File: src/rtl/spart_pkg.sv
// rtl/spart_pkg.sv - shared SPART types and defaults, reused by receiver and transmitter
package spart_pkg;

  localparam int OVERSAMPLE_DEF = 16;
  localparam int DATA_BITS_DEF  = 8;
  localparam logic IDLE_LEVEL   = 1'b1;

  typedef enum logic [1:0] {
    ST_IDLE  = 2'd0,
    ST_START = 2'd1,
    ST_DATA  = 2'd2,
    ST_STOP  = 2'd3
  } spart_state_e;

  function automatic logic maj3(input logic a, input logic b, input logic c);
    return (a & b) | (a & c) | (b & c);
  endfunction

endpackage

File: src/rtl/spart_rx_if.sv
// rtl/spart_rx_if.sv - receiver line/bus-side signal bundle
interface spart_rx_if #(
  parameter int DATA_BITS = spart_pkg::DATA_BITS_DEF
);
  logic                 baud_en;
  logic                 rxd;
  logic                 rd_ack;
  logic [DATA_BITS-1:0] rx_data;
  logic                 rda;
  logic                 frame_err;
  logic                 overrun;

  modport master (
    output baud_en, rxd, rd_ack,
    input  rx_data, rda, frame_err, overrun
  );

  modport slave (
    input  baud_en, rxd, rd_ack,
    output rx_data, rda, frame_err, overrun
  );
endinterface

File: src/rtl/spart_sync.sv
// rtl/spart_sync.sv - rxd double-flop synchronizer and mid-bit 3-sample majority voter
module spart_sync
  import spart_pkg::*;
#(
  parameter int OVERSAMPLE = OVERSAMPLE_DEF,
  localparam int TW        = $clog2(OVERSAMPLE)
) (
  input  logic          clk,
  input  logic          rst,
  input  logic          i_rxd,
  input  logic          i_baud_en,
  input  logic [TW-1:0] i_tick,
  output logic          o_rxs,
  output logic          o_vote
);

  localparam logic [TW-1:0] TICK_S0 = TW'(OVERSAMPLE / 2 - 1);
  localparam logic [TW-1:0] TICK_S1 = TW'(OVERSAMPLE / 2);

  logic r_meta;
  logic r_rxs;
  logic r_smp0;
  logic r_smp1;

  always_ff @(posedge clk) begin
    if (!rst) begin
      r_meta <= IDLE_LEVEL;
      r_rxs  <= IDLE_LEVEL;
      r_smp0 <= IDLE_LEVEL;
      r_smp1 <= IDLE_LEVEL;
    end else begin
      r_meta <= i_rxd;
      r_rxs  <= r_meta;
      // Third sample is the live rxs at tick M+1, so the vote is ready that cycle
      if (i_baud_en && i_tick == TICK_S0) r_smp0 <= r_rxs;
      if (i_baud_en && i_tick == TICK_S1) r_smp1 <= r_rxs;
    end
  end

  assign o_rxs  = r_rxs;
  assign o_vote = maj3(r_smp0, r_smp1, r_rxs);

endmodule

File: src/rtl/spart_rx.sv
// rtl/spart_rx.sv - SPART 8N1 receiver: frame FSM, counters, shift register, status flags
module spart_rx
  import spart_pkg::*;
#(
  parameter int OVERSAMPLE = OVERSAMPLE_DEF,
  parameter int DATA_BITS  = DATA_BITS_DEF
) (
  input  logic       clk,
  input  logic       rst,
  spart_rx_if.slave  bus
);

  localparam int TW = $clog2(OVERSAMPLE);
  localparam int BW = (DATA_BITS > 1) ? $clog2(DATA_BITS) : 1;

  localparam logic [TW-1:0] TICK_LAST = TW'(OVERSAMPLE - 1);
  localparam logic [TW-1:0] TICK_VOTE = TW'(OVERSAMPLE / 2 + 1);
  localparam logic [BW-1:0] BIT_LAST  = BW'(DATA_BITS - 1);

  spart_state_e         r_state;
  spart_state_e         w_state_nxt;
  logic [TW-1:0]        r_tick;
  logic [TW-1:0]        w_tick_nxt;
  logic [BW-1:0]        r_bitn;
  logic [BW-1:0]        w_bitn_nxt;
  logic [DATA_BITS-1:0] r_shift;
  logic [DATA_BITS-1:0] r_rx_data;
  logic                 r_rda;
  logic                 r_frame_err;
  logic                 r_overrun;

  logic w_rxs;
  logic w_vote;
  logic w_at_vote;
  logic w_at_wrap;
  logic w_shift_en;
  logic w_deliver;

  spart_sync #(
    .OVERSAMPLE (OVERSAMPLE)
  ) u_sync (
    .clk       (clk),
    .rst       (rst),
    .i_rxd     (bus.rxd),
    .i_baud_en (bus.baud_en),
    .i_tick    (r_tick),
    .o_rxs     (w_rxs),
    .o_vote    (w_vote)
  );

  assign w_at_vote = (r_tick == TICK_VOTE);
  assign w_at_wrap = (r_tick == TICK_LAST);

  always_ff @(posedge clk) begin
    if (!rst) begin
      r_state <= ST_IDLE;
      r_tick  <= '0;
      r_bitn  <= '0;
    end else begin
      r_state <= w_state_nxt;
      r_tick  <= w_tick_nxt;
      r_bitn  <= w_bitn_nxt;
    end
  end

  always_comb begin
    w_state_nxt = r_state;
    w_tick_nxt  = r_tick;
    w_bitn_nxt  = r_bitn;
    w_shift_en  = 1'b0;
    w_deliver   = 1'b0;
    if (bus.baud_en) begin
      w_tick_nxt = w_at_wrap ? '0 : r_tick + 1'b1;
      case (r_state)
        ST_IDLE: begin
          w_tick_nxt = '0;
          if (!w_rxs) w_state_nxt = ST_START;
        end
        ST_START: begin
          if (w_at_vote && w_vote) begin
            w_state_nxt = ST_IDLE;
            w_tick_nxt  = '0;
          end else if (w_at_wrap) begin
            w_state_nxt = ST_DATA;
            w_bitn_nxt  = '0;
          end
        end
        ST_DATA: begin
          w_shift_en = w_at_vote;
          if (w_at_wrap) begin
            if (r_bitn == BIT_LAST) w_state_nxt = ST_STOP;
            else                    w_bitn_nxt  = r_bitn + 1'b1;
          end
        end
        ST_STOP: begin
          // Leave mid stop bit so a back-to-back start edge is not missed
          if (w_at_vote) begin
            w_deliver   = 1'b1;
            w_state_nxt = ST_IDLE;
            w_tick_nxt  = '0;
          end
        end
        default: begin
          w_state_nxt = ST_IDLE;
          w_tick_nxt  = '0;
        end
      endcase
    end
  end

  always_ff @(posedge clk) begin
    if (!rst) begin
      r_shift <= '0;
    end else if (w_shift_en) begin
      r_shift <= {w_vote, r_shift[DATA_BITS-1:1]};
    end
  end

  always_ff @(posedge clk) begin
    if (!rst) begin
      r_rx_data   <= '0;
      r_rda       <= 1'b0;
      r_frame_err <= 1'b0;
      r_overrun   <= 1'b0;
    end else if (w_deliver) begin
      // A read in the delivery cycle frees the buffer, so the new byte is accepted
      if (!r_rda || bus.rd_ack) begin
        r_rx_data   <= r_shift;
        r_rda       <= 1'b1;
        r_frame_err <= ~w_vote;
        r_overrun   <= r_overrun & ~bus.rd_ack;
      end else begin
        r_overrun   <= 1'b1;
      end
    end else if (bus.rd_ack) begin
      r_rda       <= 1'b0;
      r_frame_err <= 1'b0;
      r_overrun   <= 1'b0;
    end
  end

  assign bus.rx_data   = r_rx_data;
  assign bus.rda       = r_rda;
  assign bus.frame_err = r_frame_err;
  assign bus.overrun   = r_overrun;

endmodule

File: src/flat_wrapper.sv
// flat-port wrapper written by rule: the top's interface ports become plain ports
module spart_rx_flat import spart_pkg::*;
#(
  parameter int OVERSAMPLE = OVERSAMPLE_DEF,
  parameter int DATA_BITS  = DATA_BITS_DEF
)
  (clk, rst, bus_baud_en, bus_rxd, bus_rd_ack, bus_rx_data, bus_rda, bus_frame_err, bus_overrun);
  spart_rx_if #(.DATA_BITS(DATA_BITS)) bus_i ();
  input  logic clk;
  input  logic rst;
  input wire logic [$bits(bus_i.baud_en)-1:0] bus_baud_en;
  input wire logic [$bits(bus_i.rxd)-1:0] bus_rxd;
  input wire logic [$bits(bus_i.rd_ack)-1:0] bus_rd_ack;
  output wire logic [$bits(bus_i.rx_data)-1:0] bus_rx_data;
  output wire logic [$bits(bus_i.rda)-1:0] bus_rda;
  output wire logic [$bits(bus_i.frame_err)-1:0] bus_frame_err;
  output wire logic [$bits(bus_i.overrun)-1:0] bus_overrun;
  assign bus_i.baud_en = bus_baud_en;
  assign bus_i.rxd = bus_rxd;
  assign bus_i.rd_ack = bus_rd_ack;
  assign bus_rx_data = bus_i.rx_data;
  assign bus_rda = bus_i.rda;
  assign bus_frame_err = bus_i.frame_err;
  assign bus_overrun = bus_i.overrun;
  spart_rx #(.OVERSAMPLE(OVERSAMPLE), .DATA_BITS(DATA_BITS)) u_core (.clk(clk), .rst(rst), .bus(bus_i));
endmodule
File: config.mk
export PLATFORM = asap7
export DESIGN_NAME = spart_rx_flat
export DESIGN_NICKNAME = d
export VERILOG_FILES = /design/src/rtl/spart_pkg.sv /design/src/rtl/spart_rx_if.sv /design/src/rtl/spart_sync.sv /design/src/rtl/spart_rx.sv /design/src/flat_wrapper.sv
export SDC_FILE = /design/constraint.sdc
export NUM_CORES = 1
export LEC_CHECK = 0
export BUFFER_PORTS_ARGS = -buffer_cell BUFx2_ASAP7_75t_R
export CAP_MARGIN = 20
export CORE_MARGIN = 1
export CORE_UTILIZATION = 52
export CORNER = TC
export DETAILED_ROUTE_END_ITERATION = 7
export PLACE_DENSITY = 0.83
export SETUP_SLACK_MARGIN = 50.0
export SYNTH_ARGS = -nofsm -noshare
export SYNTH_HDL_FRONTEND = slang
export SYNTH_HIERARCHICAL = 1
export SYNTH_MINIMUM_KEEP_SIZE = 0
export SYNTH_SLANG_ARGS = --single-unit
File: constraint.sdc
# times in ps, capacitances in fF
create_clock -name clk -period 475 [get_ports clk]
set_clock_uncertainty 15 [all_clocks]
set_input_delay 95 -clock clk [delete_from_list [all_inputs] [get_ports clk]]
set_output_delay 95 -clock clk [all_outputs]
set_load 2 [all_outputs]
**Word-level counts from Yosys, hierarchy flattened**

Cells that the tools add are included.

- $add $sub $neg: 2
- $mul: 0
- Div/mod/pow operators: 0
- $lt $le $gt $ge: 0
- Equal/unequal tests: 17
- Shift-type cells: 0
- Multiplexer cells: 28
- Bitwise gates (word level): 8
- Reductions and logical operators: 12

Operators by type and width:

| kind | count |
|---|---|
| $eq 4x4->1 const B | 3 |
| $mux 1 | 12 |
| $mux 2 | 6 |
| $mux 3 | 4 |
| $mux 4 | 3 |
| $pmux 4 s3 | 1 |
| $reduce_and 6->1 | 2 |
| $ne 2x1->1 const B | 4 |
| $ne 2x2->1 const B | 4 |
| $pmux 2 s4 | 1 |
| $pmux 3 s2 | 1 |
| $add 4x1->4 const B | 1 |
| $and 1x1->1 | 4 |
| $eq 2x2->1 const B | 2 |
| $eq 4x3->1 const B | 1 |
| $reduce_and 2->1 | 2 |
| $reduce_bool 2->1 | 2 |
| $add 3x1->3 const B | 1 |
| $eq 3x3->1 const B | 1 |
| $logic_and 1x1->1 | 3 |
| $ne 3x1->1 const B | 1 |
| $eq 2x1->1 const B | 1 |
| $logic_not 2->1 | 1 |
| $not 1->1 | 2 |
| 3 further kinds | 4 |

- Register bits: 32
- Latch bits: 0
- RAM bits: 0
- Bits in read-only memories: 0
- Bits of input ports: 5
- Output and inout port bits: 11
- Memories: 0

**Logic depth before layout (Yosys ltp)**

Gate-level depths: netlist of the first run.

- Word-level depth: 6
- Mapped depth: 8

**Cells and area by module**

Netlist of the first run, hierarchy kept.

Modules (own cells, without submodules):

| module | instances | cells each | area each (um^2) |
|---|---|---|---|
| spart_rx | 1 | 152 | 19.246 |
| spart_sync | 1 | 21 | 2.697 |

**Worst setup path after synthesis of the first run**

Ideal clock, no wire load.

- Kind: input to register
- Start: in bus_baud_en
- End: reg u_core.r_bitn[1]
- Setup time: 6.3 ps
- Data arrival time: 260.9 ps
- Path slack: 192.7 ps
- Cell stages on the path: 6
- Buffers on the path: 1
- Cell sequence: BUFx4f INVx1 OR5x1 OA21x2 OR2x2 AO32x1

- Word-level cells in the longest chain between the ends: 1

Ends and longest elaborated chain:

| item | RTL line | text |
|---|---|---|
| start, declared | flat_wrapper.sv:11 | `input wire logic [$bits(bus_i.baud_en)-1:0] bus_baud_en;` |
| $reduce_and 6->1 (no line) | - |  |
| end signal, assigned | spart_rx.sv:62 | `r_bitn <= w_bitn_nxt;` |
| end, declared | spart_rx.sv:24 | `logic [BW-1:0] r_bitn;` |

No other way between the ends.
A chain may end at the register's enable or synchronous reset.

**Final worst setup path of the first run**

- Start: reg u_core.r_state[0]
- End: reg u_core.r_rx_data[3], in the netlist u_core/bus.rx_data[3]

- Word-level cells in the longest chain between the ends: 4

Ends and longest elaborated chain:

| item | RTL line | text |
|---|---|---|
| start, declared | spart_rx.sv:20 | `spart_state_e r_state;` |
| start signal, assigned | spart_rx.sv:60 | `r_state <= w_state_nxt;` |
| $eq 2x2->1 | spart_rx.sv:74 | `case (r_state)` |
| $mux 1 | spart_rx.sv:74 |  |
| $mux 1 | spart_rx.sv:72 | `if (bus.baud_en) begin` |
| $reduce_and 2->1 (no line) | - |  |
| end signal, assigned | spart_rx.sv:128 | `r_rx_data <= r_shift;` |
| end, declared | spart_rx.sv:27 | `logic [DATA_BITS-1:0] r_rx_data;` |

No other way between the ends.

==> results of run 1 <==
==> through the flow <==
| stage | power (mW) | setup WS, ps | hold WS [ps] |
|---|---|---|---|
| after floorplan | 0.08828 | 192.7 | 30.15 |
| after global placement | 0.08886 | 166.6 | 31.02 |
| after detailed placement | 0.08907 | 160.9 | 31.23 |
| after CTS | 0.1302 | 181.7 | 30.53 |
| after global routing | 0.1331 | 171.8 | 32.14 |
| final | 0.1295 | 178.3 | 30.41 |
==> power by group <==
part	internal, mW	total, mW	switching (mW)
sequential	0.0797	0.0805	0.000836
clock	0.0184	0.0439	0.0255
combinational	0.00196	0.00510	0.00312
==> layout by cell type, fill, tap and decap left out <==
cell type / synthesis / layout
NOR3x1_ASAP7_75t_R: 1 / 1
OA21x2_ASAP7_75t_R: 6 / 6
AOI21x1_ASAP7_75t_R: 2 / 2
AND2x2_ASAP7_75t_R: 5 / 5
INVx1_ASAP7_75t_R: 35 / 35
INVx2_ASAP7_75t_R: 1 / 1
AND5x1_ASAP7_75t_R: 2 / 2
DFFHQNx1_ASAP7_75t_R: 32 / 32
NOR2x1_ASAP7_75t_R: 6 / 6
OA211x2_ASAP7_75t_R: 21 / 21
OR4x1_ASAP7_75t_R: 2 / 2
AO32x1_ASAP7_75t_R: 1 / 1
OR2x2_ASAP7_75t_R: 3 / 3
OAI21x1_ASAP7_75t_R: 3 / 3
XNOR2x2_ASAP7_75t_R: 1 / 1
MAJx2_ASAP7_75t_R: 1 / 1
OR3x1_ASAP7_75t_R: 6 / 6
AOI211x1_ASAP7_75t_R: 1 / 1
BUFx4f_ASAP7_75t_R: 1 / 2
NAND3x1_ASAP7_75t_R: 1 / 1
AND5x2_ASAP7_75t_R: 1 / 1
AO21x2_ASAP7_75t_R: 1 / 1
NAND2x1_ASAP7_75t_R: 20 / 20
AO21x1_ASAP7_75t_R: 5 / 5
BUFx2_ASAP7_75t_R: 3 / 20
OR5x1_ASAP7_75t_R: 1 / 1
AND3x1_ASAP7_75t_R: 8 / 8
==> cells by family (layout without fill, tap and decap cells) <==
group / after synthesis / count (layout) / share of synthesized area
fa+ha+maj: 1 / 1 / 0.005980
xor+xnor: 1 / 1 / 0.007309
flops: 32 / 32 / 0.4252
buf+inv: 43 / 58 / 0.1130
simple gates: 56 / 56 / 0.2445
compound gates: 40 / 40 / 0.2040
==> worst reg2reg max path, stage delays in order (launching register included) <==
cell	delay, ps
DFFHQNx1_ASAP7_75t_R	84
INVx1_ASAP7_75t_R	33
AND5x1_ASAP7_75t_R	52
OA21x2_ASAP7_75t_R	56
NAND2x1_ASAP7_75t_R	17
OA211x2_ASAP7_75t_R	37
==> registers in the layout (all words and copies together), names as in the netlist <==
name,cells
u_core/bus.overrun,1
u_core/r_state,2
u_core/bus.rx_data,8
u_core/bus.frame_err,1
u_core/r_tick,4
u_core/u_sync/r_smp0,1
u_core/r_shift,8
u_core/bus.rda,1
u_core/u_sync/o_rxs,1
u_core/u_sync/r_smp1,1
u_core/u_sync/r_meta,1
u_core/r_bitn,3
==> final cells by class <==
| type | instances | share of cell area |
|---|---|---|
| Clock buffer | 7 | 0.02482 |
| Inverter | 36 | 0.06598 |
| Multi-Input combinational cell | 98 | 0.4207 |
| Sequential cell | 32 | 0.3874 |
| Tap cell | 46 | 0.05569 |
| Timing Repair Buffer | 15 | 0.04540 |
==> layer usage <==
| layer | part of all wire | GRT usage | wire (µm) | vias to the layer above |
|---|---|---|---|---|
| M1 | - | - | - | 601 |
| M4 | 0.10 | 0.03335 | 34 | 14 |
| M6 | 0 | 0 | 0 | 0 |
| M3 | 0.51 | 0.1363 | 170 | 85 |
| M2 | 0.36 | 0.1280 | 120 | 766 |
| M7 | 0 | 0 | 0 | - |
| M5 | 0.024 | 0.02313 | 8 | 0 |
==> worst max-delay path by stage <==
| stage | start | to | slack [ps] | cells past startpoint |
|---|---|---|---|---|
| detailed placement | bus_baud_en | u_core/r_bitn[1] | 161 | 6 |
| floorplan | bus_baud_en | u_core/r_bitn[1] | 193 | 6 |
| global placement | bus_baud_en | u_core/r_bitn[1] | 167 | 6 |
| finish | u_core/r_state[0] | u_core/bus.rx_data[3] | 178 | 5 |
| global route | u_core/r_state[0] | u_core/bus.rx_data[5] | 172 | 5 |
| CTS | u_core/r_state[0] | u_core/bus.rx_data[3] | 182 | 5 |
==> metrics.sh, run 1 <==
RUN_STATUS='complete, no violations'
NUM_IO_PINS=16
VIA_PER_INST=6.265
MOST_REPEATED_CELL_IN_THE_GATE_LEVEL_NETLIST_AFTER_SYNTHESIS='INVx1_ASAP7_75t_R'
LARGEST_CELLS_BY_AREA_AFTER_SYNTHESIS='DFFHQNx1_ASAP7_75t_R 43%, OA211x2_ASAP7_75t_R 11%, NAND2x1_ASAP7_75t_R 8.0%, INVx1_ASAP7_75t_R 7.0%, AND3x1_ASAP7_75t_R 3.2%'
DRIVE_GT1_FRAC=0.3298
FINISH.NET_COUNT=193
INSTANCES_NO_FILL=234
MULTI_INPUT_COMB_AREA_UM2=10.13
IR_DROP_V=0.001457
FLOORPLAN.DIE.HEIGHT_UM=8.495
CELL_CHAIN_CRITICAL_PATH='INVx1, AND5x1, OA21x2, NAND2x1, OA211x2'
NUM_VIAS=1466
ACHIEVABLE-FREQUENCY_MHz=3371
SUM_OF_OVERFLOW_ACROSS_ALL_LAYERS_AFTER_GLOBAL_ROUTING=0
DETAILEDPLACEMENTHPWL_UM=246.3
HOLD-PATH-ENDPOINT='u_core/u_sync/o_rxs'
FINAL_AREA_UM2=24.09
YS_DOMINANT_REG_CELL='DFFHQNx1_ASAP7_75t_R'
PLACEMENTROWS=23
REGTOREGENDPOINT='u_core/bus.rx_data[3]'
WORST_PATH_REQUIRED_TIME_PS=507
CORE_AREA_UM2=39.91
CTS_SETUP_BUFFERS=0
TIMING.MAX_CAP.VIOLATIONS=0
PWR_DENSITY_nW_PER_UM2=5376
POWER.STATIC_LEAKAGE_nW=22.81
CTS_NUM_SINKS=32
HOLD_VIOL=0
GR-USAGE-ALL-LAYERS=0.06570
GRT_FIRST_PASS_WIRELENGTH_UM=589
WORSTHOLDPATHTYPE='reg -> reg'
DRTITER0DRC=46
CRIT_SLOWEST_CELL='DFFHQNx1_ASAP7_75t_R'
FILLERS=206
SYNTH_SEQUENTIAL_AREA_RATIO=0.4252
SYNTH.TOP_CELLS.BY_COUNT='35 x INVx1_ASAP7_75t_R, 32 x DFFHQNx1_ASAP7_75t_R, 21 x OA211x2_ASAP7_75t_R'
END_KIND='flip-flop'
ASYNC_FLOP_SHARE=0
PLACEMENT.CELL_AREA_UM2=23.49
COUNT_OF_ANTENNA_DIODES_IN_THE_LAYOUT=0
WORST-SLEW-PIN-TRANSITION_PS=91.39
FLOW.AREA_GROWTH_FROM_SYNTHESIS_PCT=9.767
DRTPASS1ITERATIONS=4
CTS.ROOT.BUFFER_CELL='BUFx2_ASAP7_75t_R'
FINALWEIGHTEDCONGESTION=0.4951
AREA_OF_THE_DIE_UM2=72.17
TRITONCTS='done'
SETUP_VIOL=0
GRT_START_MAX_NET_PINS=30
FIRST_GLOBAL_VIAS=1389
R2R.WORST_PATH.CELLS=5
R2R_SETUP_SLACK_PS=178
REGISTER_AREA_UM2=9.331
CLOCK_LATENCY_PS=50
FIN_UTIL=0.6036
FIN_TNS_SETUP_PS=0
WORSTHOLDSTART='u_core/u_sync/r_meta'
ROUTE.ANTENNA.REMAINING_NETS=0
SYN_INST=173
POST_SYNTH_INSTANCE_AREA_UM2=21.94
CRITPATHKIND='reg -> reg'
CP.ARRIVAL_PS=328
INITIAL_CORE_UTIL=0.5499
SYNTHESIS.YOSYS.WARNINGS=34
CTS-BUFFERS-INSERTED=5
RELSLEWSLACK=0.7144
CRITPATHMAXSTAGEDELAY_PS=84
POSTSYNTHNETCOUNT=178
POST_CTS.RESIZED_INSTANCES=0
BUFFER_PORTS.INSERTED=15
SYNTH_TOP_CELL_BY_AREA='DFFHQNx1_ASAP7_75t_R'
REMAINING_DRC_ERRORS=0
SYNTH-SEQ-CELLS=32
HTREE_NUM_LEVELS=2
WORSTSETUPSTARTPOINTTYPE='flip-flop'
MIN_PERIOD_PS=296.7
YOSYS.AREA.TOP_TYPE_SHARE=0.4252
CPLARGESTDELAYFAMILY='compound AO/OA/AOI/OAI gates'
PLACED_CELLS_INCL_TAPS=227
DIE_WIDTH_UM=8.495
CTS_HOLD_BUFFERS=0
TIMING.CRITICAL_PATH.FANOUT_MAX=18
FINAL_WL_UM=334
FINAL_MAX_SLEW_VIOL_COUNT=0
PATH_BUF_INV=1
CRIT-REG2REG-LAUNCH='u_core/r_state[0]'
CTS.CLK_SLEW.WORST_PATHS_PS=29
WORST_HOLD_PATH.NUM_CELLS=1
MIN_PERIOD_OVER_PERIOD=0.6246
ROUTED_WIRE_LENGTH_PER_INSTANCE_UM=1.427
AVGSYNTHCELLAREA_UM2=0.1268
UNREPAIRED_SETUP_ENDPOINTS_AFTER_GLOBAL_ROUTING='no'
CTS_MAX_PATH_BUFFERS=2
YS_TYPES=29
Note: power is estimated with default switching activity, not from simulation.
==> run 2: changes to the inputs <==
==> constraint.sdc (replaced) <==
# times in ps, capacitances in fF
create_clock -name clk -period 280 [get_ports clk]
set_clock_uncertainty 15 [all_clocks]
set_input_delay 56 -clock clk [delete_from_list [all_inputs] [get_ports clk]]
set_output_delay 56 -clock clk [all_outputs]
set_load 2 [all_outputs]
==> run 2 against run 1 <==
Via count is 9.8% higher. Clock power rose to 2.7 times the previous value. Die area unchanged. Cell area rose by 14%. Critical path type unchanged. Global-route usage rose by 0.91 points. Largest cell class unchanged. First-iteration DRC count is 24% lower. Flip-flop and latch count is the same. Combinational power grew 130%. Routed wire length up 23%. Sequential power is 69% higher. Highest routed layer unchanged.
==> metrics.sh, run 2 (synthesis gave the netlist of run 1 again) <==
FINAL_WL_UM=411  # +23%
MIN_PERIOD_OVER_PERIOD=0.8903  # +0.2657
CRITICAL_PATH.STARTPOINT='u_core/r_tick[1]'
CRIT_SLOWEST_CELL='DFFHQNx1_ASAP7_75t_R'
ACHIEVABLE-FREQUENCY_MHz=4012  # +19%
INITIAL_CORE_UTIL=0.5499  # unchanged
AREA_OF_THE_DIE_UM2=72.17  # unchanged
WORST_PATH_REQUIRED_TIME_PS=319  # -187 ps
DRTITER0DRC=35  # -24%
M3_WIRELENGTH_UM=218  # +28%
DIE_WIDTH_UM=8.495  # unchanged
REMAINING_DRC_ERRORS=0  # unchanged
R2R_SETUP_SLACK_PS=31  # -148 ps
CP.ARRIVAL_PS=289  # -40 ps
NUM_IO_PINS=16  # unchanged
WORST-SLEW-PIN-TRANSITION_PS=98.94  # +7.554 ps
CLOCK_LATENCY_PS=53  # +3 ps
POWER.TOTAL_uW=267.2  # +110%
VIA_PER_INST=6.141  # -2.0%
FIN_UTIL=0.6894  # +0.08586
ROUTED_WIRE_LENGTH_PER_INSTANCE_UM=1.569  # +9.9%
SUM_OF_OVERFLOW_ACROSS_ALL_LAYERS_AFTER_GLOBAL_ROUTING=0  # unchanged
FLOORPLAN.DIE.HEIGHT_UM=8.495  # unchanged
CRITICAL-PATH-TOP-CELL-BY-COUNT='OR4x1_ASAP7_75t_R'
CTS.ROOT.BUFFER_CELL='BUFx2_ASAP7_75t_R'
HTREE_NUM_LEVELS=2  # unchanged
PLACEMENT.CELL_AREA_UM2=24.19  # +3.0%
FINAL_MAX_SLEW_VIOL_COUNT=0  # unchanged
GRT_START_MAX_NET_PINS=30  # unchanged
WORST_HOLD_PATH.NUM_CELLS=2  # +1
R2R.WORST_PATH.CELLS=6  # +1
M2_ROUTED_LENGTH_UM=149  # +24%
PATH_BUF_INV=1  # unchanged
BUFFER_PORTS.INSERTED=15  # unchanged
LAYOUT.CELLS.MOST_COMMON_LIST='33 x INVx1_ASAP7_75t_R, 32 x DFFHQNx1_ASAP7_75t_R, 21 x BUFx2_ASAP7_75t_R, 21 x OA211x2_ASAP7_75t_R, 19 x NAND2x1_ASAP7_75t_R'
CTS_MAX_PATH_BUFFERS=2  # unchanged
CTS_NUM_SINKS=32  # unchanged
CRITPATHMAXSTAGEDELAY_PS=59  # -25 ps
CTS-BUFFERS-INSERTED=5  # unchanged
CRITICAL_PATH_DESTINATION='u_core/r_bitn[1]'
CORE_AREA_UM2=39.91  # unchanged
RUN_STATUS='complete, no violations'
REGTOREGENDPOINT='u_core/r_bitn[1]'
TRITONCTS='done'
IR_DROP_V=0.004355  # +200%
CP.DEPTH=6  # +1
FINALWEIGHTEDCONGESTION=0.4887  # -1.3%
FINAL_AREA_UM2=27.51  # +14%
POWER.STATIC_LEAKAGE_nW=29.96  # +31%
TIMING.CRITICAL_PATH.FANOUT_MAX=3  # -15
FIN_TNS_SETUP_PS=0  # unchanged
FINISH.NET_COUNT=220  # +14%
MIN_PERIOD_PS=249.3  # -47.39 ps
ROUTE.ANTENNA.REMAINING_NETS=0  # unchanged
CTS.CLK_SLEW.WORST_PATHS_PS=34  # +5 ps
PWR_DENSITY_nW_PER_UM2=9712  # +81%
DETAILEDPLACEMENTHPWL_UM=247.6  # +0.53%
COUNT_OF_ANTENNA_DIODES_IN_THE_LAYOUT=0  # unchanged
LAYOUT.CELLS.MOST_COMMON='INVx1_ASAP7_75t_R'
TOPMOST_LAYER_WITH_ROUTED_SIGNAL_WIRES='M5'
UNREPAIRED_SETUP_ENDPOINTS_AFTER_GLOBAL_ROUTING='yes'
CRITPATHKIND='reg -> reg'
WORSTSETUPSTARTPOINTTYPE='flip-flop'
DRTPASS1ITERATIONS=2  # -2
WL_M4_UM=34  # unchanged
CRIT-REG2REG-LAUNCH='u_core/r_tick[1]'
END_KIND='flip-flop'
FILLERS=199  # -3.4%
TIMING.MAX_CAP.VIOLATIONS=0  # unchanged
WORSTHOLDPATHTYPE='in -> reg'
FLOW.AREA_GROWTH_FROM_SYNTHESIS_PCT=25.38
CELL_CHAIN_CRITICAL_PATH='BUFx3, OR4x1, OR4x1, OA21x2, OR2x2, AO32x1'
PLACEMENTROWS=23  # unchanged
FIRST_GLOBAL_VIAS=1571  # +13%
RELSLEWSLACK=0.6908  # -0.02361
GR-USAGE-ALL-LAYERS=0.07482  # +0.009117
GRT_FIRST_PASS_WIRELENGTH_UM=661  # +12%
NUM_VIAS=1609  # +9.8%
CTS_HOLD_BUFFERS=0  # unchanged
SETUP_VIOL=0  # unchanged
HOLD_VIOL=0  # unchanged
CPLARGESTDELAYFAMILY='simple AND/OR/NAND/NOR gates'
DRIVE_GT1_FRAC=0.4352  # +0.1054
run 2: metrics by stage:
| step | worst slack, ps | hold WS [ps] | cells |
|---|---|---|---|
| final | 30.72 | 7.124 | 262 |
| after global routing | 23.78 | 1.665 | 262 |
| after CTS | 33.59 | 6.677 | 256 |
| after detailed placement | 14.12 | 31.59 | 235 |
| after global placement | 20.09 | 31.19 | 235 |
| after floorplan | 10.57 | 30.15 | 173 |
run 2: worst min path at each step:
| stage | startpoint | endpoint | slack [ps] |
|---|---|---|---|
| 2_1_floorplan | u_core/u_sync/r_meta | u_core/u_sync/o_rxs | 30 |
| 3_3_place_gp | u_core/u_sync/r_meta | u_core/u_sync/o_rxs | 31 |
| 6_report | bus_rxd | u_core/u_sync/r_meta | 7 |
| 5_1_grt | bus_rxd | u_core/u_sync/r_meta | 2 |
| 4_1_cts | bus_rxd | u_core/u_sync/r_meta | 7 |
| 3_5_place_dp | u_core/u_sync/r_meta | u_core/u_sync/o_rxs | 32 |
run 2: repair_timing:
action	in CTS	in global routing
hold endpoints to repair	0	0
cloned	3	1
setup buffers	10	5
endpoints found under the setup margin	23	26
pin swaps	9	8
gates resized for setup	1	6
run 2: power breakdown:
| part | internal [mW] | switching, mW |
|---|---|---|
| combinational | 0.00475 | 0.00694 |
| clock | 0.0698 | 0.0501 |
| sequential | 0.135 | 0.000549 |
run 2: layer usage:
layer  vias up  global-route usage
M5           0             0.03438
M1         662                   -
M6           0                   0
M3          78              0.1542
M2         861              0.1495
M7           -                   0
M4           8             0.02740
run 2: layout make-up:
cell class                 instances  area [µm²]  share of cell area
sequential                        32       9.331              0.3392
clock inverter                     1     0.07290            0.002650
multi-input combinational        101       10.67              0.3879
clock buffer                       7       1.006             0.03657
tap                               46       1.341             0.04875
timing repair buffer              39       3.470              0.1261
inverter                          36       1.618             0.05882
==> run 3: changes to the inputs <==
--- a/config.mk
+++ b/config.mk
@@ -8,10 +8,10 @@
 export BUFFER_PORTS_ARGS = -buffer_cell BUFx2_ASAP7_75t_R
 export CAP_MARGIN = 20
 export CORE_MARGIN = 1
-export CORE_UTILIZATION = 52
+export CORE_UTILIZATION = 54
 export CORNER = TC
 export DETAILED_ROUTE_END_ITERATION = 7
-export PLACE_DENSITY = 0.83
+export PLACE_DENSITY = 0.85
 export SETUP_SLACK_MARGIN = 50.0
 export SYNTH_ARGS = -nofsm -noshare
 export SYNTH_HDL_FRONTEND = slang
==> run 3 against run 2 <==
Routed wire length is 7.3% lower. Sequential power hardly changed. Die area shrank 2.8%. Sequential share of layout area is 0.85 points higher. Count of clock-buffer cells in the layout is the same. Hold slack improved by 0.083 ps. Core utilization shrank 0.53 points. Setup slack got worse by 8.6 ps. Critical path depth stayed put. Highest routed layer unchanged.
==> metrics.sh, run 3 (synthesis gave the netlist of run 1 again) <==
RUN_STATUS='complete, no violations'
HOLD_VIOL=0  # unchanged
DIE_WIDTH_UM=8.374  # -1.4%
FINAL.HOLD.WORST_SLACK_PS=7.207  # +0.08251 ps
ROUTED_WIRE_LENGTH_PER_INSTANCE_UM=1.477  # -5.9%
R2R.WORST_PATH.CELLS=6  # unchanged
CRITICAL_PATH.STARTPOINT='u_core/r_tick[1]'
DRIVE_GT1_FRAC=0.4057  # -0.02952
NUM_IO_PINS=16  # unchanged
CTS.CLK_SLEW.WORST_PATHS_PS=32  # about the same
FINAL_WL_UM=381  # -7.3%
LAYOUT_SETUP_WS_PS=22.12  # -8.593 ps
COUNT_OF_ANTENNA_DIODES_IN_THE_LAYOUT=0  # unchanged
ROUTE.ANTENNA.REMAINING_NETS=0  # unchanged
UNREPAIRED_SETUP_ENDPOINTS_AFTER_GLOBAL_ROUTING='yes'
DETAILEDPLACEMENTHPWL_UM=253.1  # +2.2%
CORE_AREA_UM2=39.23  # -1.7%
DRTITER0DRC=46  # +31%
TIMING.CRITICAL_PATH.FANOUT_MAX=3  # unchanged
WORSTSETUPSTARTPOINTTYPE='flip-flop'
FIN_UTIL=0.6841  # -0.005309
LAYOUT.CELLS.MOST_COMMON_LIST='34 x INVx1_ASAP7_75t_R, 32 x DFFHQNx1_ASAP7_75t_R, 21 x BUFx2_ASAP7_75t_R, 21 x OA211x2_ASAP7_75t_R, 20 x NAND2x1_ASAP7_75t_R'
NUM_VIAS=1603  # -0.37%
R2R_SETUP_SLACK_PS=22  # -9 ps
PRE_CTS_SLACK_PS=14.22  # +0.1021 ps
MIN_PERIOD_PS=257.9  # +8.593 ps
AREA_OF_THE_DIE_UM2=70.12  # -2.8%
IR_DROP_V=0.004482  # +2.9%
FILLERS=190  # -4.5%
REGTOREGENDPOINT='u_core/r_bitn[1]'
CRIT-REG2REG-LAUNCH='u_core/r_tick[1]'
DRTPASS1ITERATIONS=3  # +1
FINALWEIGHTEDCONGESTION=0.4778  # -2.2%
FIN_TNS_SETUP_PS=0  # unchanged
CRITICAL_PATH_DESTINATION='u_core/r_bitn[1]'
BUFFER_PORTS.INSERTED=15  # unchanged
END_KIND='flip-flop'
TIMING.MAX_CAP.VIOLATIONS=0  # unchanged
TRITONCTS='done'
PWR_DENSITY_nW_PER_UM2=9922  # +2.2%
WORSTHOLDPATHTYPE='in -> reg'
INITIAL_CORE_UTIL=0.5593  # +0.009390
POWER.TOTAL_uW=266.3  # -0.33%
CTS-BUFFERS-INSERTED=5  # unchanged
GRT_FIRST_PASS_WIRELENGTH_UM=609  # -7.9%
POWER.STATIC_LEAKAGE_nW=28.76  # -4.0%
WORST-SLEW-PIN-TRANSITION_PS=93.87  # -5.070 ps
FINAL_MAX_SLEW_VIOL_COUNT=0  # unchanged
LAYOUT.CELLS.MOST_COMMON='INVx1_ASAP7_75t_R'
GRT_START_MAX_NET_PINS=30  # unchanged
CP.ARRIVAL_PS=292  # +3 ps
CTS.ROOT.BUFFER_CELL='BUFx2_ASAP7_75t_R'
FINISH.NET_COUNT=216  # -1.8%
GR-USAGE-ALL-LAYERS=0.06895  # -0.005865
MIN_PERIOD_OVER_PERIOD=0.9210  # +0.03069
SUM_OF_OVERFLOW_ACROSS_ALL_LAYERS_AFTER_GLOBAL_ROUTING=0  # unchanged
FLOORPLAN.DIE.HEIGHT_UM=8.374  # -1.4%
PLACEMENTROWS=23  # unchanged
CTS_NUM_SINKS=32  # unchanged
CTS_HOLD_BUFFERS=0  # unchanged
CRITPATHKIND='reg -> reg'
VIA_PER_INST=6.213  # +1.2%
FIRST_GLOBAL_VIAS=1508  # -4.0%
CLOCK_LATENCY_PS=52  # about the same
RELSLEWSLACK=0.7067  # +0.01585
SETUP_VIOL=0  # unchanged
WORST_PATH_REQUIRED_TIME_PS=314  # -5 ps
HTREE_NUM_LEVELS=2  # unchanged
ACHIEVABLE-FREQUENCY_MHz=3878  # -3.3%
CTS_MAX_PATH_BUFFERS=2  # unchanged
REMAINING_DRC_ERRORS=0  # unchanged
FLOW.AREA_GROWTH_FROM_SYNTHESIS_PCT=22.33
==> run 3: cell type report <==
type | count | area [µm²] | share of cell area
Multi-Input combinational cell | 99 | 10.25 | 0.3819
Timing Repair Buffer | 37 | 3.237 | 0.1206
Sequential cell | 32 | 9.331 | 0.3476
Clock buffer | 7 | 1.006 | 0.03748
Tap cell | 46 | 1.341 | 0.04997
Clock inverter | 1 | 0.07290 | 0.002716
Inverter | 36 | 1.604 | 0.05975
==> run 3: per-stage QoR <==
| stage | instance area [µm²] | cells |
|---|---|---|
| floorplan | 22.02 | 173 |
| global placement | 24.19 | 235 |
| detailed placement | 24.19 | 235 |
| CTS | 26.14 | 252 |
| global route | 26.84 | 258 |
| finish | 26.84 | 258 |
==> run 3: layer usage <==
metal / routed length [µm] / part of all wire / global-route usage / vias up
M1: - / - / - / 652
M5: 8 / 0.021 / 0.02414 / 0
M7: 0 / 0 / 0 / -
M4: 29 / 0.076 / 0.02964 / 10
M2: 139 / 0.36 / 0.1314 / 865
M6: 0 / 0 / 0 / 0
M3: 203 / 0.53 / 0.1500 / 76
==> run 3: how the worst min path moves through the flow <==
stage                     slack [ps]              endpoint  depth (start not counted)            startpoint
after global placement            31   u_core/u_sync/o_rxs                          1  u_core/u_sync/r_meta
after detailed placement          31   u_core/u_sync/o_rxs                          1  u_core/u_sync/r_meta
after floorplan                   30   u_core/u_sync/o_rxs                          1  u_core/u_sync/r_meta
after CTS                          6  u_core/u_sync/r_meta                          2               bus_rxd
after global routing               3  u_core/u_sync/r_meta                          2               bus_rxd
final                              7  u_core/u_sync/r_meta                          2               bus_rxd
==> run 3: critical path, cell delays in order (launching register included) <==
cell and delay [ps]:
DFFHQNx1_ASAP7_75t_R 59, BUFx3_ASAP7_75t_R 25, OR4x1_ASAP7_75t_R 39, OR4x1_ASAP7_75t_R 40, OA21x2_ASAP7_75t_R 25, OR2x2_ASAP7_75t_R 24, AO32x1_ASAP7_75t_R 27
==> run 3: what timing repair did <==
item                       CTS  global route
gates cloned                 0             2
setup endpoints to repair   21            26
gates resized for setup      1             4
pin swaps                    8             9
setup buffers                9             4
==> run 3: where the power goes <==
part | internal (mW) | switching (mW) | total, mW
clock network | 0.0698 | 0.0496 | 0.119
registers | 0.135 | 0.000588 | 0.136
logic | 0.00462 | 0.00662 | 0.0113
total | 0.209 | 0.0568 | 0.266
